**src/rtl/pkt_gen_pkg.sv**
```systemverilog
// Shared types and helpers for the buffered packet generator.
//   flit_t    : packed flit at the default field widths {dest, ptype, payload, eop}
//   state_e   : wormhole framing state (SOP = expecting first flit, MID = inside packet)
//   pkt_width : packed flit width for a given set of field widths
//   pack_flit : packs a default-width flit_t MSB first
package pkt_gen_pkg;

    localparam int unsigned DEST_W_DEF = 2;
    localparam int unsigned TYPE_W_DEF = 2;
    localparam int unsigned DATA_W_DEF = 8;
    localparam int unsigned PKT_W_DEF  = DEST_W_DEF + TYPE_W_DEF + DATA_W_DEF + 1;

    typedef struct packed {
        logic [DEST_W_DEF-1:0] dest;
        logic [TYPE_W_DEF-1:0] ptype;
        logic [DATA_W_DEF-1:0] payload;
        logic                  eop;
    } flit_t;

    typedef enum logic {
        SOP = 1'b0,
        MID = 1'b1
    } state_e;

    function automatic int unsigned pkt_width(input int unsigned dest_w,
                                              input int unsigned type_w,
                                              input int unsigned data_w);
        return dest_w + type_w + data_w + 1;
    endfunction

    function automatic logic [PKT_W_DEF-1:0] pack_flit(input flit_t f);
        return {f.dest, f.ptype, f.payload, f.eop};
    endfunction

endpackage

```
**src/rtl/pkt_fifo.sv**
```systemverilog
// Synchronous first-word-fall-through FIFO with registered storage.
//   clk, rst    : clock, synchronous active-high reset
//   push, din   : write request and data (ignored when full)
//   pop         : read request (ignored when empty)
//   dout        : current head entry (valid while !empty)
//   full, empty : occupancy flags from registered level
//   level       : number of stored entries
module pkt_fifo #(
    parameter int unsigned WIDTH = 13,
    parameter int unsigned DEPTH = 4
) (
    input  logic                     clk,
    input  logic                     rst,
    input  logic                     push,
    input  logic                     pop,
    input  logic [WIDTH-1:0]         din,
    output logic [WIDTH-1:0]         dout,
    output logic                     full,
    output logic                     empty,
    output logic [$clog2(DEPTH):0]   level
);

    localparam int unsigned AW = $clog2(DEPTH);
    localparam int unsigned LW = AW + 1;

    logic [WIDTH-1:0] mem_q [DEPTH];
    logic [AW-1:0]    wptr_q, wptr_d;
    logic [AW-1:0]    rptr_q, rptr_d;
    logic [LW-1:0]    level_q, level_d;
    logic             do_push, do_pop;

    assign full    = (level_q == LW'(DEPTH));
    assign empty   = (level_q == '0);
    assign level   = level_q;
    assign dout    = mem_q[rptr_q];
    assign do_push = push & ~full;
    assign do_pop  = pop & ~empty;

    // Pointer and occupancy next-state; pointers wrap at DEPTH (power of two).
    always_comb begin
        wptr_d  = wptr_q;
        rptr_d  = rptr_q;
        level_d = level_q;
        if (do_push) wptr_d = wptr_q + AW'(1);
        if (do_pop)  rptr_d = rptr_q + AW'(1);
        case ({do_push, do_pop})
            2'b10:   level_d = level_q + LW'(1);
            2'b01:   level_d = level_q - LW'(1);
            default: level_d = level_q;
        endcase
    end

    always_ff @(posedge clk) begin
        if (rst) begin
            wptr_q  <= '0;
            rptr_q  <= '0;
            level_q <= '0;
        end else begin
            wptr_q  <= wptr_d;
            rptr_q  <= rptr_d;
            level_q <= level_d;
        end
    end

    // Storage needs no reset: entries are only observed while counted in level.
    always_ff @(posedge clk) begin
        if (do_push) mem_q[wptr_q] <= din;
    end

endmodule

```
**src/rtl/packet_gen_buf.sv**
```systemverilog
// Buffered wormhole packet generator.
//   clk, rst                         : clock, synchronous active-high reset
//   router_destination, packet_type  : header fields, sampled on the first flit only
//   payload, end_of_packet, valid    : producer flit and handshake; ready back-pressures
//   src_valid, src_ready, packet     : router-side handshake, packet = {dest,type,payload,eop}
//   level                            : FIFO occupancy
//   trunc_err                        : one-cycle pulse after a packet is force-terminated
//   pkt_count                        : delivered packets (eop popped), wraps mod 2^16
module packet_gen_buf
    import pkt_gen_pkg::*;
#(
    parameter int unsigned DEST_W    = 2,
    parameter int unsigned TYPE_W    = 2,
    parameter int unsigned DATA_W    = 8,
    parameter int unsigned DEPTH     = 4,
    parameter int unsigned MAX_FLITS = 16
) (
    input  logic                             clk,
    input  logic                             rst,
    input  logic [DEST_W-1:0]                router_destination,
    input  logic [TYPE_W-1:0]                packet_type,
    input  logic [DATA_W-1:0]                payload,
    input  logic                             end_of_packet,
    input  logic                             valid,
    output logic                             ready,
    output logic                             src_valid,
    input  logic                             src_ready,
    output logic [DEST_W+TYPE_W+DATA_W:0]    packet,
    output logic [$clog2(DEPTH):0]           level,
    output logic                             trunc_err,
    output logic [15:0]                      pkt_count
);

    localparam int unsigned PKT_W = pkt_width(DEST_W, TYPE_W, DATA_W);
    localparam int unsigned CNT_W = $clog2(MAX_FLITS + 1);

    state_e              state_q, state_d;
    logic [CNT_W-1:0]    cnt_q, cnt_d, cnt_nxt;
    logic [DEST_W-1:0]   dest_q, dest_d, flit_dest;
    logic [TYPE_W-1:0]   type_q, type_d, flit_type;
    logic                trunc_q, trunc_d;
    logic [15:0]         pkt_count_q, pkt_count_d;
    logic                acc, pop, force_eop, flit_eop;
    logic                fifo_full, fifo_empty;
    logic [PKT_W-1:0]    fifo_din, fifo_dout;

    assign ready     = ~fifo_full;
    assign src_valid = ~fifo_empty;
    assign acc       = valid & ready;
    assign pop       = src_valid & src_ready;
    assign fifo_din  = {flit_dest, flit_type, payload, flit_eop};
    assign packet    = fifo_empty ? '0 : fifo_dout;
    assign trunc_err = trunc_q;
    assign pkt_count = pkt_count_q;

    // Framing: header comes live on SOP, from the latch inside a packet;
    // the MAX_FLITS-th flit without eop gets eop forced and flags truncation.
    always_comb begin
        state_d     = state_q;
        cnt_d       = cnt_q;
        dest_d      = dest_q;
        type_d      = type_q;
        flit_dest   = dest_q;
        flit_type   = type_q;
        cnt_nxt     = cnt_q + CNT_W'(1);
        if (state_q == SOP) begin
            flit_dest = router_destination;
            flit_type = packet_type;
            cnt_nxt   = CNT_W'(1);
        end
        force_eop   = ~end_of_packet & (cnt_nxt == CNT_W'(MAX_FLITS));
        flit_eop    = end_of_packet | force_eop;
        trunc_d     = acc & force_eop;
        if (acc) begin
            cnt_d = cnt_nxt;
            if (state_q == SOP) begin
                dest_d = router_destination;
                type_d = packet_type;
            end
            state_d = flit_eop ? SOP : MID;
        end
        pkt_count_d = pkt_count_q + ((pop && fifo_dout[0]) ? 16'd1 : 16'd0);
    end

    always_ff @(posedge clk) begin
        if (rst) begin
            state_q     <= SOP;
            cnt_q       <= '0;
            dest_q      <= '0;
            type_q      <= '0;
            trunc_q     <= 1'b0;
            pkt_count_q <= '0;
        end else begin
            state_q     <= state_d;
            cnt_q       <= cnt_d;
            dest_q      <= dest_d;
            type_q      <= type_d;
            trunc_q     <= trunc_d;
            pkt_count_q <= pkt_count_d;
        end
    end

    pkt_fifo #(
        .WIDTH (PKT_W),
        .DEPTH (DEPTH)
    ) u_fifo (
        .clk   (clk),
        .rst   (rst),
        .push  (acc),
        .pop   (pop),
        .din   (fifo_din),
        .dout  (fifo_dout),
        .full  (fifo_full),
        .empty (fifo_empty),
        .level (level)
    );

endmodule

```
**config.mk**
```make
export PLATFORM = ihp-sg13g2
export DESIGN_NAME = packet_gen_buf
export DESIGN_NICKNAME = d
export VERILOG_FILES = /design/src/rtl/pkt_gen_pkg.sv /design/src/rtl/pkt_fifo.sv /design/src/rtl/packet_gen_buf.sv
export SDC_FILE = /design/constraint.sdc
export NUM_CORES = 1
export LEC_CHECK = 0
export CAP_MARGIN = 20
export CORE_UTILIZATION = 28
export CTS_BUF_LIST = sg13g2_buf_8
export CTS_CLUSTER_DIAMETER = 150
export DETAILED_ROUTE_END_ITERATION = 12
export DONT_BUFFER_PORTS = 1
export GPL_TIMING_DRIVEN = 1
export PLACE_DENSITY_LB_ADDON = 0.25
export SYNTH_ARGS = -nofsm -noshare
export SYNTH_HDL_FRONTEND = slang
export SYNTH_SLANG_ARGS = --single-unit
```
**constraint.sdc**
```tcl
create_clock -name clk -period 1.15 [get_ports clk]
set_input_delay 0.23 -clock clk [delete_from_list [all_inputs] [get_ports clk]]
set_output_delay 0.23 -clock clk [all_outputs]
set_load 0.1 [all_outputs]
```
[Word-level counts from Yosys, hierarchy flattened]
Memory sizes are Yosys's and may differ from the RTL's. A register that Yosys moved wholly into a read port is not among the register bits.
Index checks and enable logic that the tools add are counted.
Widths: inputs -> output; s select.
Word-level totals
  flip-flop bits (word level): 34
  latch bits: 0
  bits in writable memories: 52
  memory bits (read-only): 0
  output and inout bits: 35
  memories kept: 1
Cells by class
  add/sub/neg operators: 6
  $mul: 0
  div/mod/pow operators: 0
  magnitude comparators: 0
  equal/unequal tests: 4
  shift-type cells: 0
  mux-type cells: 11
  bitwise logic cells: 10
  reductions and logical operators: 3
Memory list
  u_fifo.mem_q: depth 4, bits a word 13, read ports 1, clocked after memory_dff 1, write ports 1, line pkt_fifo.sv:26  | logic [WIDTH-1:0] mem_q [DEPTH];
Operators by type and width (number)
  $add 16x1->16: 1
  $mux 13: 1
  $mux 2: 4
  $and 1x1->1: 6
  $pmux 3 s2: 1
  $add 5x1->5 const B: 1
  $eq 5x5->1 const B: 1
  $mux 5: 1
  $add 2x1->2 const B: 2
  $mux 1: 4
  $add 3x1->3 const B: 1
  $eq 3x3->1 const B: 1
  $logic_not 3->1: 1
  $not 1->1: 3
  $sub 3x1->3 const B: 1
  $eq 2x1->1 const B: 1
  $eq 2x2->1 const B: 1
  $reduce_bool 2->1: 1
  $logic_and 1x1->1: 1
  $or 1x1->1: 1

[Depth between registers and ports, before layout]
Gate-level depths: netlist (run 1).
  depth after elaboration: 6
  mapped depth: 8

[Cells and area by module]
A second synthesis (run 1) with hierarchy kept.
Unflattened totals
  cells, all modules: 360
  area, all modules: 7863.6 um2
By module, submodules not included
  pkt_fifo: times used 1, cells each 182, area an instance 5082.1 um2, seq. area each 2988.3 um2
  packet_gen_buf: times used 1, cells each 178, area an instance 2781.5 um2, seq. area each 1322.7 um2

[Least setup slack after synthesis (run 1)]
Ideal clock, no wire load.
  path kind: flip-flop to output port
  from: register u_fifo.level_q[2], in the netlist u_fifo.level[2]
  to: output port packet[10]
  data arrival time: 1699 ps
  data required time: 920 ps
  path slack: -779 ps
  stages on the path, launching flop included: 5
  cell sequence: dfrbpq_1 > or3_1 > buf_1 > buf_1 > and2_1
Between the ends
  cells in the longest elaborated chain, start to end: 2
RTL lines
  start: declaration: line pkt_fifo.sv:29  | logic [LW-1:0] level_q, level_d;
  start signal: assignment: line pkt_fifo.sv:61  | level_q <= level_d;
  $logic_not 3->1: line pkt_fifo.sv:33  | assign empty = (level_q == '0);
  $mux 13: line packet_gen_buf.sv:52  | assign packet = fifo_empty ? '0 : fifo_dout;
  end: declaration: line packet_gen_buf.sv:28  | output logic [DEST_W+TYPE_W+DATA_W:0] packet,
Every way passes these cells.

==> reports/qor.txt, run 1 <==
outcome - complete, but fails checks
failing checks - max-fanout violations, negative setup slack
fin. max-slew vios - 0
Total Die Area - 0.03934 mm2
P&R area growth vs syn - 33.30%
hold depth - 1
R2R depth - 7
worst slew pin tran - 494.1 ps
syn_area_per_cell - 20.92 um2
pre-CTS setup slack - -40.29 ps
final period utilization - 1.101
vias in the first global route - 3053
Detailed Routing Iterations Pass 1 - 4
Residual DRC - 0
Cell Rows - 42
global route total overflow - 0
sequential area share after synthesis - 0.5771
LEAKAGE - 1062 nW
largest net degree at the start of global routing - 36
Reg clk slew, reported paths - 30 ps
synth warn - 1
final antenna-violating net count - 0
Seq cells post-synth - 88
Slew HR - 0.8029
max-fanout violation count - 1
Cell variety after synth - 31
Hold Path Class - input port to register
fin cells - 541
top sig layer - Metal4
number of H-tree levels - 4
critical path data arrival time - 1040 ps
slowest CP cell - mux4_1
worst skew pair latency - 230 ps
mapped cell area - 0.007470 mm2
via count - 2853
Bufs and invs on worst path - 3
Initial Util - 0.2892
Power Density - 1004 mW/mm2
Fin. Hold Viols - 0
Max Fclk - 789.8 MHz
Top cell by count, worst path - buf_16
CP max FO - 6
nets@finish - 545
RSZ-0062 raised after global routing - yes
die span in y - 198.3 um
RePlAce Congestion - 0.4616
buffer depth of the longest clock path - 2
max incr delay on CP - 230 ps
Vias/cell - 5.274
final setup fails - 17
WS Path Type - register to primary output
Die Wd - 198.3 um
fraction of layout cells with a size suffix above 1 - 0.2144
Synth Flop Type - dfrbpq_1
first-pass GRT wire length - 20430 um
WP data required - 920 ps
crit path capture type - primary output
Total Routing Usage GR - 0.04674
startpoint types - register
ant diodes - 0
Worst path top cell family by delay - buffers and inverters
placed insts - 492
Post-DP HPWL - 9866 um
CTS Buf Count - 17
fin crit period - 1266 ps
wl on Metal2 - 7251 um
CTS Root Cell - buf_8
CTS tree - built
# hold bufs at CTS - 0
CP cell instances - buf_8 -> buf_16 -> mux4_1 -> and2_2 -> buf_16
peak supply drop - 5863 uV
initial antenna violation count - 0
Max-Cap Viols - 0
# Taps - 0
aggregate routed wire length - 13150 um
synthesized instance count - 357
Core Region - 0.02583 mm2
Crit path depth - 5
Metal4 WL post-DR - 188 um
WL/cell - 24.30 um
Layout Skew - 6.757 ps
I/O Buffers - 0
Detailed Route Iter0 Violations - 109
CTS sink cnt - 88
Boundary Pins - 52
Worst Setup Slack, final - -116.2 ps
WL Metal3 - 5708 um
==> cells in the final DEF (no fill, tap or decap), types with 13 or more instances in the layout <==
master     n
tiehi     88
dfrbpq_1  72
nor2_1    40
mux2_1    32
buf_1     30
buf_8     28
nand2_1   22
o21ai_1   22
buf_2     22
inv_1     21
a21oi_1   19
dfrbpq_2  16
buf_16    15
and2_2    14
mux4_1    13
nand3_1   13
==> final cells by class <==
type / count / area, um2
Fill cell: 1593 / 15880
Sequential cell: 88 / 4340
Timing Repair Buffer: 87 / 1488
Clock inverter: 15 / 81.65
Inverter: 6 / 32.66
Clock buffer: 17 / 401.0
Tie cell: 88 / 638.7
Multi-Input combinational cell: 240 / 2976
==> worst reg2reg max path: stages (launching register included) <==
cell and delay, ps:
dfrbpq_2 180, or3_2 160, buf_2 120, and3_2 160, nand4_1 100, buf_2 120, or3_1 150, a21oi_2 60
==> synthesized netlist by cell type (3+ instances only) <==
master    instances  area share
nor3_1            4      0.0049
xnor2_1          10       0.019
buf_2            10       0.012
nand4_1           5      0.0073
and2_1           20       0.024
nor4_1            3      0.0044
mux2_1           32       0.078
nor2_1           42       0.041
inv_1             6      0.0044
nand2_1          24       0.023
o21ai_1          22       0.027
a21oi_1          20       0.024
a22oi_1           3      0.0044
dfrbpq_1         88        0.58
buf_1            10      0.0097
xor2_1           10       0.019
nand3b_1          3      0.0051
nand2b_1          3      0.0036
nand3_1          13       0.016
mux4_1           13       0.066
==> layer usage <==
metal / up-vias / global-route usage
Metal5: - / 0
Metal4: 0 / 0
Metal3: 23 / 0.07541
Metal2: 1242 / 0.1156
Metal1: 1588 / -
==> stage by stage <==
step                hold slack [ps]  utilization  area (um2)  power, mW  setup TNS, ps
finish                        53.35       0.3854        9957      9.999          -1290
global route                  28.67       0.3854        9957      10.38          -2986
CTS                           41.40       0.3777        9758      10.05          -1951
detailed placement            278.1       0.3518        9088      7.852         -84.53
global placement              271.7       0.3518        9088      7.821         -8.090
floorplan                     262.2            -        8275      6.898         -745.0
==> worst paths after layout <==
path,startpoint,endpoint,slack (ps)
min reg2reg,u_fifo.mem_q[3][9],u_fifo.mem_q[3][9],280
min,rst,pkt_count[15],50
max reg2reg,u_fifo.level[0],pkt_count[15],-30
max,register,packet[12],-120
==> state kept, by name (all words and copies together), names as in the netlist, named ones only <==
| register | count |
|---|---|
| u_fifo.mem_q | 52 |
| pkt_count | 16 |
| cnt_q | 5 |
| u_fifo.level | 3 |
| dest_q | 2 |
| type_q | 2 |
| u_fifo.rptr_q | 2 |
| u_fifo.wptr_q | 2 |
| state_q | 1 |
| trunc_err | 1 |
==> power by group <==
group          internal [mW]  switching (mW)
logic                   1.54            1.37
registers               4.95           0.200
clock network           1.12           0.825
total                   7.60            2.39
==> what timing repair did <==
action / CTS / global route
gates resized for setup: 18 / 27
setup buffers: 7 / 11
pin swaps: 5 / 10
setup endpoints to repair: 18 / 84
==> cells by family (layout without fill, tap and decap cells) <==
| kind of cell | Yosys count | count (layout) | share of synthesized area |
|---|---|---|---|
| other | 1 | 88 | 0.0009716 |
| DFF | 88 | 88 | 0.5771 |
| AOI/OAI and AO/OA | 48 | 48 | 0.06071 |
| muxes | 45 | 45 | 0.1440 |
| buffers and inverters | 28 | 125 | 0.03255 |
| xor gates and xnor gates | 20 | 20 | 0.03886 |
| and+or+nand+nor | 127 | 127 | 0.1457 |
No activity file was read; power rests on OpenSTA's default activity.
==> inputs of run 2 (changes only) <==
--- a/config.mk
+++ b/config.mk
@@ -12,6 +12,7 @@
 export DETAILED_ROUTE_END_ITERATION = 12
 export DONT_BUFFER_PORTS = 1
 export GPL_TIMING_DRIVEN = 1
+export HOLD_SLACK_MARGIN = 0.1
 export PLACE_DENSITY_LB_ADDON = 0.25
 export SYNTH_ARGS = -nofsm -noshare
 export SYNTH_HDL_FRONTEND = slang
==> run 2 against run 1 <==
Effect of this change:
- the run still ends with max-fanout violations, negative setup slack unresolved
- via count rose by 1.7%
- highest routed layer unchanged
- final cell count grew 2.8%
- critical path type unchanged
- critical path depth did not move
- critical endpoint unchanged
==> reports/qor.txt, run 2 (synthesis results as in run 1) <==
fin cells - 556 (+2.8%)
critical path data arrival time - 1040 ps (about the same)
wl on Metal2 - 7645 um (+5.4%)
fin crit period - 1273 ps (+6.764 ps)
top sig layer - Metal4
Fin. Hold Viols - 0 (unchanged)
max incr delay on CP - 240 ps (about the same)
CTS sink cnt - 88 (unchanged)
Largest register FFs - 52 (unchanged)
Initial Util - 0.2892 (unchanged)
buffer depth of the longest clock path - 2 (unchanged)
WL/cell - 24.72 um (+1.7%)
FF-to-FF End - pkt_count[15]
# Taps - 0 (unchanged)
Max Fclk - 785.6 MHz (-0.53%)
crit path capture type - primary output
worst skew pair latency - 230 ps (about the same)
most frequent cells in the layout - tiehi (88), dfrbpq_1 (72), nor2_1 (40)
Layout fillers - 1593 (unchanged)
Worst path top cell family by delay - buffers and inverters
hold depth - 1 (unchanged)
Core Region - 0.02583 mm2 (unchanged)
ant diodes - 0 (unchanged)
LEAKAGE - 1050 nW (-1.1%)
CTS Root Cell - buf_8
aggregate routed wire length - 13750 um (+4.6%)
Top cell by count, worst path - buf_16
vias in the first global route - 3070 (+0.56%)
Final Cell Area - 0.01017 mm2 (+2.1%)
Post-DP HPWL - 9866 um (unchanged)
WL Metal3 - 5985 um (+4.9%)
WP data required - 920 ps (about the same)
Layout Skew - 6.256 ps (-0.5007 ps)
global route total overflow - 0 (unchanged)
Vias/cell - 5.218 (-1.1%)
Detailed Routing Iterations Pass 1 - 4 (unchanged)
final period utilization - 1.107 (+0.005882)
failing checks - max-fanout violations, negative setup slack
fin. max-slew vios - 0 (unchanged)
Top reg by flops - u_fifo.mem_q
max-fanout violation count - 1 (unchanged)
via count - 2901 (+1.7%)
fraction of layout cells with a size suffix above 1 - 0.2104 (-0.003986)
commonest non-fill, non-tap cell in the layout - tiehi
FF-to-FF setup slack - -20 ps (about the same)
Slew HR - 0.7986 (-0.004340)
worst r2r src - u_fifo.level[0]
die span in y - 198.3 um (unchanged)
Bufs and invs on worst path - 3 (unchanged)
CP max FO - 6 (unchanged)
hold_ws - 124.9 ps (+71.54 ps)
worst slew pin tran - 505.0 ps (+10.88 ps)
Cell Rows - 42 (unchanged)
final setup fails - 18 (+1)
number of H-tree levels - 4 (unchanged)
CTS tree - built
CP cell instances - buf_8 -> buf_16 -> mux4_1 -> and2_2 -> buf_16
Metal4 WL post-DR - 115 um (-39%)
nets@finish - 560 (+2.8%)
Detailed Route Iter0 Violations - 117 (+7.3%)
placed cell areas - 0.009088 mm2 (unchanged)
R2R depth - 7 (unchanged)
initial antenna violation count - 0 (unchanged)
Hold Path Class - input port to register
startpoint types - register
RePlAce Congestion - 0.4616 (unchanged)
Reg clk slew, reported paths - 30 ps (about the same)
final antenna-violating net count - 0 (unchanged)
first-pass GRT wire length - 20630 um (+0.99%)
Max-Cap Viols - 0 (unchanged)
Residual DRC - 0 (unchanged)
Boundary Pins - 52 (unchanged)
P&R area growth vs syn - 36.12%
Total Die Area - 0.03934 mm2 (unchanged)
Total Routing Usage GR - 0.04724 (+0.0004967)
Hold EP - u_fifo.mem_q[1][1]
Power Density - 988.5 mW/mm2 (-1.6%)
peak supply drop - 6301 uV (+7.5%)
Die Wd - 198.3 um (unchanged)
WS Path Type - register to primary output
placed insts - 492 (unchanged)
setup TNS - -1300 ps (-10.10 ps)
HP Start - payload[0]
slowest CP cell - mux4_1
Worst Setup Slack, final - -123.0 ps (-6.764 ps)
I/O Buffers - 0 (unchanged)
Finished Core Util - 0.3936 (+0.008148)
CTS Buf Count - 17 (unchanged)
RSZ-0062 raised after global routing - yes
largest net degree at the start of global routing - 25 (-31%)
outcome - complete, but fails checks
run 2: cell types whose count changed in the layout (fill, tap and decap cells not counted):
cell / delta
dlygate4sd3_1: +10
nor4_2: +1
nor4_1: -1
buf_1: +5
run 2: cell type report:
cell class	count	area, um2	area share
Multi-Input combinational cell	240	2987	0.2937
Tie cell	88	638.7	0.06281
Clock buffer	17	401.0	0.03944
Sequential cell	88	4340	0.4268
Clock inverter	15	81.65	0.008030
Inverter	6	32.66	0.003212
Timing Repair Buffer	102	1687	0.1660
run 2: repair_timing:
action                                 CTS  global route
pin swaps                                5            10
setup endpoints to repair               18            84
endpoints found under the hold margin   25             5
hold buffers                             4             6
setup buffers                            7            11
gates resized for setup                 18            28
cloned                                   0             0
run 2: worst max path at each step:
stage,slack [ps],depth (start not counted),end,startpoint
finish,-120,5,packet[12],register
global route,-180,5,packet[9],register
CTS,-140,5,packet[12],register
detailed placement,-40,6,pkt_count[15],u_fifo.level[2]
global placement,-8,6,pkt_count[15],u_fifo.level[2]
floorplan,-150,5,pkt_count[15],pkt_count[7]
run 2: through the flow:
step	power [mW]	setup WS, ps
after CTS	10.07	-138.7
after global routing	10.43	-182.2
after detailed placement	7.852	-40.29
after floorplan	6.898	-147.5
after global placement	7.821	-8.090
final	10.05	-123.0
run 2: report_power, final:
group	internal, mW	switching, mW	total [mW]
Sequential	4.95	0.201	5.15
Combinational	1.56	1.40	2.96
Clock	1.12	0.827	1.94
run 2: per-layer routing:
metal | up-vias | global-route usage
Metal4 | 0 | 0
Metal1 | 1621 | -
Metal3 | 23 | 0.07621
Metal2 | 1257 | 0.1169
Metal5 | - | 0
run 2: worst register-to-register path: stages (launching register included):
cell and delay (ps):
dfrbpq_2 180, or3_2 170, buf_2 120, and3_2 160
nand4_1 110, buf_2 120, or3_1 130, a21oi_1 70
